## src/rtl/rv_pkg.sv

```systemverilog
// rtl/rv_pkg.sv - shared opcodes, PHT counter encodings and predictor FSM states
package rv_pkg;

    localparam logic [6:0] OP_B   = 7'b1100011;
    localparam logic [6:0] OP_JAL = 7'b1101111;
    localparam logic [6:0] OP_LW  = 7'b0000011;
    localparam logic [6:0] OP_SW  = 7'b0100011;
    localparam logic [6:0] OP_REG = 7'b0110011;

    typedef enum logic [1:0] {
        SN = 2'b00,
        WN = 2'b01,
        WT = 2'b10,
        ST = 2'b11
    } pht_state_e;

    typedef enum logic {
        RUN     = 1'b0,
        RECOVER = 1'b1
    } fsm_state_e;

    // Saturating 2-bit counter step toward the resolved outcome.
    function automatic logic [1:0] pht_next(input logic [1:0] cur, input logic taken);
        if (taken) begin
            return (cur == ST) ? cur : cur + 2'd1;
        end
        return (cur == SN) ? cur : cur - 2'd1;
    endfunction

endpackage

```

## src/rtl/pht_2bit.sv

```systemverilog
// rtl/pht_2bit.sv - 2-bit pattern history table, async read, one sync update port
module pht_2bit
    import rv_pkg::*;
#(
    parameter int IDX_W = 6
) (
    input  logic             clk,
    input  logic             rst_n,
    input  logic [IDX_W-1:0] rd_idx_i,
    output logic [1:0]       rd_cnt_o,
    input  logic             upd_en_i,
    input  logic [IDX_W-1:0] upd_idx_i,
    input  logic             upd_taken_i
);

    logic [1:0] pht_q [2**IDX_W];

    always_ff @(posedge clk or negedge rst_n) begin
        if (!rst_n) begin
            for (int i = 0; i < 2**IDX_W; i++) begin
                pht_q[i] <= WN;
            end
        end else if (upd_en_i) begin
            pht_q[upd_idx_i] <= pht_next(pht_q[upd_idx_i], upd_taken_i);
        end
    end

    // Read sees the stored value, so a same-cycle update is not forwarded.
    assign rd_cnt_o = pht_q[rd_idx_i];

endmodule

```

## src/rtl/branch_pred_ctrl.sv

```systemverilog
// rtl/branch_pred_ctrl.sv - ID-stage branch predictor with EX-resolved redirect and recovery FSM
module branch_pred_ctrl
    import rv_pkg::*;
#(
    parameter int PHT_IDX_W   = 6,
    parameter int RECOVER_CYC = 2,
    parameter int CNT_W       = 16
) (
    input  logic             clk,
    input  logic             rst_n,
    input  logic             stall,
    input  logic             id_valid,
    input  logic [31:0]      id_pc,
    input  logic [31:0]      id_ir,
    input  logic [31:0]      id_imm,
    input  logic             ex_valid,
    input  logic             ex_is_branch,
    input  logic [31:0]      ex_pc,
    input  logic             ex_taken,
    input  logic             ex_pred_taken,
    input  logic [31:0]      ex_target,
    output logic             pred_taken,
    output logic [31:0]      pred_target,
    output logic             redirect_valid,
    output logic [31:0]      redirect_pc,
    output logic             flush_if_id,
    output logic             flush_id_ex,
    output logic [CNT_W-1:0] br_count,
    output logic [CNT_W-1:0] mispred_count
);

    localparam int RC_W = (RECOVER_CYC > 1) ? $clog2(RECOVER_CYC) : 1;
    localparam logic [RC_W-1:0] RC_LOAD = RC_W'(RECOVER_CYC - 1);

    fsm_state_e       state_q, state_d;
    logic [RC_W-1:0]  rc_cnt_q, rc_cnt_d;
    logic             redirect_valid_q, redirect_valid_d;
    logic [31:0]      redirect_pc_q, redirect_pc_d;
    logic [CNT_W-1:0] br_count_q, br_count_d;
    logic [CNT_W-1:0] mispred_count_q, mispred_count_d;

    logic       ex_resolve;
    logic       mispredict;
    logic [1:0] id_cnt;
    logic       pred_raw;
    logic       unused_ir;

    assign ex_resolve = ex_valid & ex_is_branch & ~stall;
    assign mispredict = ex_resolve & (ex_taken != ex_pred_taken);
    assign unused_ir  = ^id_ir[31:7];

    pht_2bit #(
        .IDX_W(PHT_IDX_W)
    ) u_pht (
        .clk         (clk),
        .rst_n       (rst_n),
        .rd_idx_i    (id_pc[PHT_IDX_W+1:2]),
        .rd_cnt_o    (id_cnt),
        .upd_en_i    (ex_resolve),
        .upd_idx_i   (ex_pc[PHT_IDX_W+1:2]),
        .upd_taken_i (ex_taken)
    );

    always_comb begin
        pred_raw = 1'b0;
        case (id_ir[6:0])
            OP_JAL:                 pred_raw = 1'b1;
            OP_B:                   pred_raw = id_cnt[1];
            OP_LW, OP_SW, OP_REG:   pred_raw = 1'b0;
            default:                pred_raw = 1'b0;
        endcase
    end

    // rst_n gate keeps a JAL in ID from predicting while the block is held in reset.
    assign pred_taken  = rst_n & id_valid & (state_q == RUN) & pred_raw;
    assign pred_target = id_pc + id_imm;

    always_comb begin
        state_d          = state_q;
        rc_cnt_d         = rc_cnt_q;
        redirect_valid_d = redirect_valid_q;
        redirect_pc_d    = redirect_pc_q;
        br_count_d       = br_count_q;
        mispred_count_d  = mispred_count_q;
        if (!stall) begin
            redirect_valid_d = mispredict;
            if (mispredict) begin
                redirect_pc_d = ex_taken ? ex_target : ex_pc + 32'd4;
                state_d       = RECOVER;
                rc_cnt_d      = RC_LOAD;
            end else if (state_q == RECOVER) begin
                if (rc_cnt_q == '0) begin
                    state_d = RUN;
                end else begin
                    rc_cnt_d = rc_cnt_q - RC_W'(1);
                end
            end
            if (ex_resolve && br_count_q != '1) begin
                br_count_d = br_count_q + CNT_W'(1);
            end
            if (mispredict && mispred_count_q != '1) begin
                mispred_count_d = mispred_count_q + CNT_W'(1);
            end
        end
    end

    always_ff @(posedge clk or negedge rst_n) begin
        if (!rst_n) begin
            state_q          <= RUN;
            rc_cnt_q         <= '0;
            redirect_valid_q <= 1'b0;
            redirect_pc_q    <= '0;
            br_count_q       <= '0;
            mispred_count_q  <= '0;
        end else begin
            state_q          <= state_d;
            rc_cnt_q         <= rc_cnt_d;
            redirect_valid_q <= redirect_valid_d;
            redirect_pc_q    <= redirect_pc_d;
            br_count_q       <= br_count_d;
            mispred_count_q  <= mispred_count_d;
        end
    end

    assign redirect_valid = redirect_valid_q;
    assign flush_if_id    = redirect_valid_q;
    assign flush_id_ex    = redirect_valid_q;
    assign redirect_pc    = redirect_pc_q;
    assign br_count       = br_count_q;
    assign mispred_count  = mispred_count_q;

endmodule

```

## config.mk

```make
export PLATFORM = asap7
export DESIGN_NAME = branch_pred_ctrl
export DESIGN_NICKNAME = d
export VERILOG_FILES = /design/src/rtl/rv_pkg.sv /design/src/rtl/pht_2bit.sv /design/src/rtl/branch_pred_ctrl.sv
export SDC_FILE = /design/constraint.sdc
export NUM_CORES = 1
export LEC_CHECK = 0
export ABC_AREA = 1
export BUFFER_PORTS_ARGS = -buffer_cell BUFx2_ASAP7_75t_R
export CORE_UTILIZATION = 35
export CORNER = BC
export DETAILED_ROUTE_END_ITERATION = 6
export GPL_TIMING_DRIVEN = 0
export PLACE_DENSITY = 0.55
export SETUP_SLACK_MARGIN = 40.0
export SLEW_MARGIN = 20
export SYNTH_ARGS = -nofsm -noshare
export SYNTH_HDL_FRONTEND = slang
export SYNTH_SLANG_ARGS = --single-unit
```

## constraint.sdc

```tcl
# times in ps, capacitances in fF
create_clock -name clk -period 270 [get_ports clk]
set_input_delay 27 -clock clk [delete_from_list [all_inputs] [get_ports clk]]
set_output_delay 27 -clock clk [all_outputs]
set_load 10 [all_outputs]
```

==> impl_results.rst, run 1 <==
.. list-table::
   :header-rows: 1

   * - Metric
     - Value
   * - Vias
     - 18.63k
   * - Flip-flop cell with the highest count after synthesis
     - DFFASRHQNx1
   * - Remaining global-route overflow
     - 0
   * - Clk sink count
     - 195
   * - Via-to-Cell Ratio
     - 6.838
   * - Register-to-register path setup slack
     - 22 ps
   * - Largest cells by area after synthesis
     - DFFASRHQNx1 32%, NOR2x1 12%, AOI21x1 10%, AND2x2 6.8%, OAI21x1 5.7%
   * - Final setup TNS
     - 0 ps
   * - Average instance area after synthesis
     - 0.1253 µm²
   * - Final net count
     - 2645
   * - Non-filler instance count after layout
     - 2725
   * - Count of state elements after synthesis
     - 195
   * - Clock tree from TritonCTS
     - built
   * - Headroom to the max-slew limit
     - 0.3326
   * - Count of mapped cells out of synthesis
     - 1837
   * - Worst path top cell family by delay
     - compound AO/OA/AOI/OAI gates
   * - Critical path's slowest cell
     - DFFASRHQNx1
   * - Final std cell area, no fill
     - 296.7 µm²
   * - Gpl congestion
     - 0.5902
   * - Crit share post-route
     - 0.9844
   * - Hold slack final
     - 4.913 ps
   * - Worst Path Arrival
     - 239 ps
   * - GRT Total Usage
     - 0.1046
   * - Worst ir drop on vdd
     - 7.161 mV
   * - Yosys warning total
     - 1
   * - Detailed-routing wirelength on M2
     - 2622 µm
   * - Number of H-tree branching levels
     - 4
   * - FFs w/ async S/R, synth
     - 1.000
   * - Placed Cells incl. Taps
     - 2504
   * - Total routed wirelength
     - 6664 µm
   * - I/O Buffers
     - 234
   * - Number of clock buffers inserted by TritonCTS
     - 17
   * - Power per cell area
     - 14320 nW/µm²
   * - DRT iter0 DRCs
     - 269
   * - Pin count of the biggest net entering global routing
     - 68
   * - Share of the yosys chip area belonging to registers
     - 0.3212
   * - Synth unique cells
     - 42
   * - Post-synth top area cell
     - DFFASRHQNx1
   * - Antenna viol nets, final
     - 0
   * - Floorplan die area
     - 764.0 µm²
   * - Effective utilization at floorplan
     - 0.3542
   * - Number of diodes
     - 0
   * - Number of global-route vias before repair
     - 17.22k
   * - Area share of the leading cell type in the synthesized netlist
     - 0.3212
   * - First-pass GRT wire length
     - 9872 µm
   * - Tightest Pin Transition
     - 213.6 ps
   * - Fmax
     - 3.762 GHz
   * - Core ar.
     - 649.6 µm²
   * - Final WS setup
     - 4.214 ps
   * - Die extent in y
     - 27.64 µm
   * - Number of optimization iterations in the first detailed-route pass
     - 4
   * - Worst Hold Class
     - primary input to register
   * - Status
     - finished clean
   * - Final Slew Violations
     - 0
   * - Post-placement worst setup slack
     - -13.00 ps
   * - Detailed-route DRC error count
     - 0
   * - Data required, critical path
     - 243 ps
   * - Sum of M4 wire segment lengths after detailed routing
     - 513 µm
   * - Setup crit end kind
     - output port
   * - Commonest cells after routing, fill and taps aside
     - 325 x BUFx2, 288 x NOR2x1, 235 x INVx1
   * - Clock Latency Late Sink
     - 69 ps
   * - Horizontal die dimension
     - 27.64 µm
   * - WL per Instance
     - 2.446 µm
   * - Setup repair after global routing missed its margin
     - true
   * - Share of final-layout standard cells stronger than drive strength 1
     - 0.3692
   * - Clock period minus worst slack
     - 265.8 ps
   * - Placement Rows
     - 94
   * - Top-Level Pins
     - 268
   * - Leak pwr
     - 0.1720 µW
   * - Buffer depth of the longest clock path
     - 2
   * - Post-Place Cell Area
     - 264.2 µm²
   * - Cells along the critical path
     - INVx2 -> AO21x1 -> AO21x1 -> AOI21x1 -> NOR2x1 -> OAI21x1 -> AOI21x1 -> OAI21x1 -> AOI21x1 -> BUFx6f
   * - Area added between synthesis and finish
     - 28.92%
   * - Biggest fanout along the worst timing path
     - 3
   * - Routed length on M3
     - 3305 µm
   * - Maximum capacitance violations
     - 0
   * - Clock root buffer master
     - BUFx8
   * - Clk slew on worst S/H paths
     - 11 ps
   * - CP Launch Type
     - register
   * - Bufs and invs on worst path
     - 2
   * - Classification of the worst setup path
     - register to output port
   * - Cell area after synthesis
     - 230.1 µm²
   * - Critical Path Most Common Cell
     - AOI21x1
   * - Final worst clock skew
     - 12.71 ps
   * - Most common library cell in the layout ignoring fill and taps
     - BUFx2
   * - Count of endpoints failing setup in the final report
     - 0
   * - Maximum cell stage delay along the critical path
     - 42 ps
   * - Hold violation total from the final report
     - 0
   * - Half-perimeter wire length of the detailed placement result
     - 4824 µm
==> state kept, by name, indices dropped and copies added, names as in the netlist <==
name and flops:
u_pht.pht_q 128, redirect_pc 32, br_count 16, mispred_count 16, flush_id_ex 1, rc_cnt_q 1
state_q 1
==> area by class of cell <==
| cell class | count | area, µm² |
|---|---|---|
| repair buffers | 426 | 40.46 |
| multi-input cells | 1299 | 137.5 |
| clock inverters | 5 | 0.6561 |
| clock buffers | 27 | 6.721 |
| well taps | 236 | 6.882 |
| plain buffers | 76 | 9.827 |
| fillers | 3405 | 353.0 |
| inverters | 266 | 12.17 |
| flip-flops and latches | 195 | 73.92 |
| tie cells | 195 | 8.529 |
==> cell families (layout without fill, tap and decap cells) <==
kind of cell	after synthesis	in the layout	synth area share
fa+ha+maj	12	12	0.007160
buf+inv	342	800	0.09155
compound gates	530	530	0.2563
simple gates	670	670	0.2629
flops	195	195	0.3212
other cells	1	195	0.0001901
xor+xnor	87	87	0.06063
==> layer usage <==
layer / vias up / share of wire / GRT usage
M7: - / 0 / 0
M6: 0 / 0 / 0
M5: 2 / 0.033 / 0.02750
M4: 186 / 0.077 / 0.02025
M3: 1044 / 0.50 / 0.2166
M2: 10431 / 0.39 / 0.2442
M1: 6971 / - / -
==> synth_stat cells, drive strengths merged, types with 2 or more instances <==
| library cell | number |
|---|---|
| MAJ | 11 |
| INV | 266 |
| AND3 | 66 |
| NOR3 | 4 |
| DFFASRHQN | 195 |
| OR3 | 2 |
| AOI22 | 15 |
| NOR2 | 306 |
| AOI21 | 199 |
| OAI21 | 112 |
| AO22 | 14 |
| OA21 | 33 |
| XNOR2 | 30 |
| NAND2 | 85 |
| AND5 | 2 |
| OA22 | 3 |
| AND4 | 10 |
| BUF | 76 |
| XOR2 | 57 |
| OAI22 | 14 |
| AOI221 | 4 |
| AND2 | 179 |
| AO21 | 134 |
| NAND3 | 13 |
==> what timing repair did <==
| item | in CTS | in global routing |
|---|---|---|
| resized for setup | 203 | 57 |
| cloned | 15 | 0 |
| endpoints found under the setup margin | 138 | 167 |
| hold buffers | 99 | 0 |
| setup buffers | 56 | 19 |
| endpoints found under the hold margin | 105 | 0 |
| pin swaps | 71 | 77 |
==> report_power, final <==
group | switching [µW] | leakage [µW] | internal, µW | total [µW]
combinational | 1170 | 0.144 | 811 | 1980
clock | 461 | 0.00692 | 714 | 1180
sequential | 103 | 0.0213 | 987 | 1090
total | 1740 | 0.172 | 2510 | 4250
==> final timing paths <==
path | startpoint | endpoint | cells past startpoint
max in group asynchronous | rst_n | u_pht.pht_q[104] | 8
worst min register to register | rc_cnt_q | rc_cnt_q | 1
worst max-delay path | u_pht.pht_q[53] | pred_taken | 10
worst max register to register | u_pht.pht_q[119] | u_pht.pht_q[80] | 13
min in group asynchronous | rst_n | redirect_pc[19] | 6
worst min-delay path | ex_target[28] | redirect_pc[28] | 4
==> metrics by stage <==
stage                       util  total power, µW
after floorplan                -             2445
after global placement    0.4051             2802
after detailed placement  0.4067             2808
after CTS                 0.4501             4229
after global routing      0.4567             4375
final                     0.4567             4249
==> tightest hold or removal path, cell delays in order <==
cell,delay [ps]
BUFx2,11
BUFx2,12
OA21x2,15
AO22x1,13
No activity file was read; power rests on OpenSTA's default activity.
==> run 2, diff against run 1 <==
--- a/config.mk
+++ b/config.mk
@@ -7,10 +7,12 @@
 export LEC_CHECK = 0
 export ABC_AREA = 1
 export BUFFER_PORTS_ARGS = -buffer_cell BUFx2_ASAP7_75t_R
+export CORE_ASPECT_RATIO = 0.8
 export CORE_UTILIZATION = 35
 export CORNER = BC
 export DETAILED_ROUTE_END_ITERATION = 6
 export GPL_TIMING_DRIVEN = 0
+export HOLD_SLACK_MARGIN = 10.0
 export PLACE_DENSITY = 0.55
 export SETUP_SLACK_MARGIN = 40.0
 export SLEW_MARGIN = 20
==> impl_results.rst, run 2 (synthesized netlist as in run 1, its figures left out) <==
.. list-table::
   :header-rows: 1

   * - Metric
     - Value
   * - Share of final-layout standard cells stronger than drive strength 1
     - 0.3807 (+0.01143)
   * - Data required, critical path
     - 243 ps (about the same)
   * - Final net count
     - 2699 (+2.0%)
   * - Register containing the most flip-flops in the final layout
     - u_pht.pht_q
   * - Maximum capacitance violations
     - 0 (unchanged)
   * - Clk sink count
     - 195 (unchanged)
   * - Count of endpoints failing setup in the final report
     - 0 (unchanged)
   * - Most common library cell in the layout ignoring fill and taps
     - BUFx2
   * - Number of flip-flops in the largest register
     - 128 (unchanged)
   * - Effective utilization at floorplan
     - 0.3545 (about the same)
   * - Hold violation total from the final report
     - 0 (unchanged)
   * - Final setup TNS
     - 0 ps (unchanged)
   * - Clock period minus worst slack
     - 262.5 ps (-3.250 ps)
   * - Number of global-route vias before repair
     - 17.12k (-0.58%)
   * - Tightest Pin Transition
     - 174.2 ps (-39.39 ps)
   * - Final Slew Violations
     - 0 (unchanged)
   * - Die extent in y
     - 24.93 µm (-9.8%)
   * - Leak pwr
     - 0.1746 µW (+1.5%)
   * - Worst ir drop on vdd
     - 7.168 mV (about the same)
   * - Buffer depth of the longest clock path
     - 2 (unchanged)
   * - GRT Total Usage
     - 0.1046 (about the same)
   * - Hold slack final
     - 15.68 ps (+10.77 ps)
   * - Setup crit end kind
     - output port
   * - Number of H-tree branching levels
     - 4 (unchanged)
   * - Commonest cells after routing, fill and taps aside
     - 359 x BUFx2, 292 x NOR2x1, 234 x INVx1
   * - Status
     - finished clean
   * - Setup repair after global routing missed its margin
     - true
   * - Remaining global-route overflow
     - 0 (unchanged)
   * - WL per Instance
     - 2.449 µm (+0.13%)
   * - Clock tree from TritonCTS
     - built
   * - Final WS setup
     - 7.464 ps (+3.250 ps)
   * - Clock root buffer master
     - BUFx8
   * - Antenna viol nets, final
     - 0 (unchanged)
   * - Pin count of the biggest net entering global routing
     - 73 (+7.4%)
   * - DRT iter0 DRCs
     - 304 (+13%)
   * - Detailed-route DRC error count
     - 0 (unchanged)
   * - Clock Latency Late Sink
     - 64 ps (-6 ps)
   * - Total routed wirelength
     - 6744 µm (+1.2%)
   * - Biggest fanout along the worst timing path
     - 10 (+7)
   * - Final worst clock skew
     - 7.420 ps (-5.292 ps)
   * - Core ar.
     - 649.1 µm² (about the same)
   * - Headroom to the max-slew limit
     - 0.4557 (+0.1231)
   * - Post-placement worst setup slack
     - -15.21 ps (-2.205 ps)
   * - Final core area utilization
     - 0.4614 (+0.004682)
   * - Worst Hold Class
     - primary input to register
   * - Fmax
     - 3.809 GHz (+1.2%)
   * - Number of optimization iterations in the first detailed-route pass
     - 4 (unchanged)
   * - Crit share post-route
     - 0.9724 (-0.01204)
   * - CP Launch Type
     - primary input
   * - First-pass GRT wire length
     - 9814 µm (-0.59%)
   * - Clk slew on worst S/H paths
     - 11 ps (about the same)
   * - Half-perimeter wire length of the detailed placement result
     - 4946 µm (+2.5%)
   * - Area added between synthesis and finish
     - 30.14%
   * - Via-to-Cell Ratio
     - 6.941 (+1.5%)
   * - Horizontal die dimension
     - 30.67 µm (+11%)
   * - Vias
     - 19.12k (+2.6%)
   * - Worst Path Arrival
     - 236 ps (-3 ps)
   * - Number of clock buffers inserted by TritonCTS
     - 17 (unchanged)
   * - Top-Level Pins
     - 268 (unchanged)
   * - I/O Buffers
     - 234 (unchanged)
   * - Classification of the worst setup path
     - primary input to output port
   * - Number of inserted filler cells in the final layout
     - 3385 (-0.59%)
   * - Number of diodes
     - 0 (unchanged)
   * - Power per cell area
     - 14360 nW/µm² (+0.23%)
   * - Floorplan die area
     - 764.7 µm² (about the same)
   * - Placement Rows
     - 84 (-11%)
   * - Gpl congestion
     - 0.5851 (-0.86%)
-- run 2: final cells by class --
class                           instances  area, µm²  area share
Buffer                                 76      9.929     0.03315
Clock inverter                         10      1.443    0.004820
Multi-Input combinational cell       1299      137.0      0.4576
Inverter                              266      12.20     0.04075
Tie cell                              195      8.529     0.02848
Clock buffer                           22      6.313     0.02108
Tap cell                              211      6.153     0.02055
Sequential cell                       195      73.92      0.2468
Timing Repair Buffer                  480      43.94      0.1467
-- run 2: worst paths after layout --
path / cells after the start / to / slack [ps] / from
worst max-delay path: 12 / pred_taken / 7 / id_pc[2]
worst min-delay path: 5 / redirect_pc[25] / 16 / ex_pred_taken
worst max register to register: 13 / u_pht.pht_q[43] / 19 / u_pht.pht_q[45]
worst min register to register: 1 / rc_cnt_q / 39 / rc_cnt_q
max in group asynchronous: 9 / u_pht.pht_q[12] / 53 / rst_n
min in group asynchronous: 6 / mispred_count[2] / 21 / rst_n
-- run 2: critical path: stages --
cell	delay, ps
BUFx2	16
INVx1	25
BUFx2	35
AO21x1	16
AO21x1	13
AND3x1	20
NOR2x1	13
OAI21x1	12
AOI21x1	11
OAI21x1	13
AOI21x1	10
BUFx6f	17
-- run 2: report_power, final --
part           internal, µW  total [µW]  switching (µW)
clock                   698        1190             492
combinational           836        2020            1180
sequential              986        1090             103
-- run 2: metal layers --
layer	wire, µm	track usage	vias up
M7	0	0	-
M6	7	0	0
M5	200	0.01930	7
M4	666	0.03160	209
M3	3070	0.1963	1158
M2	2799	0.2654	10660
M1	-	-	7081
-- run 2: stage by stage --
stage | instance area (µm²) | power [µW] | cells
after floorplan | 239.2 | 2445 | 2031
after global placement | 262.4 | 2806 | 2476
after detailed placement | 263.5 | 2811 | 2479
after CTS | 293.3 | 4245 | 2716
after global routing | 299.5 | 4425 | 2754
final | 299.5 | 4299 | 2754
-- run 2: repair_timing --
action,CTS,global route
endpoints found under the setup margin,133,194
pin swaps,80,61
cloned,14,3
hold endpoints to repair,99,0
setup buffers,60,35
resized for setup,183,57
hold buffers,131,0
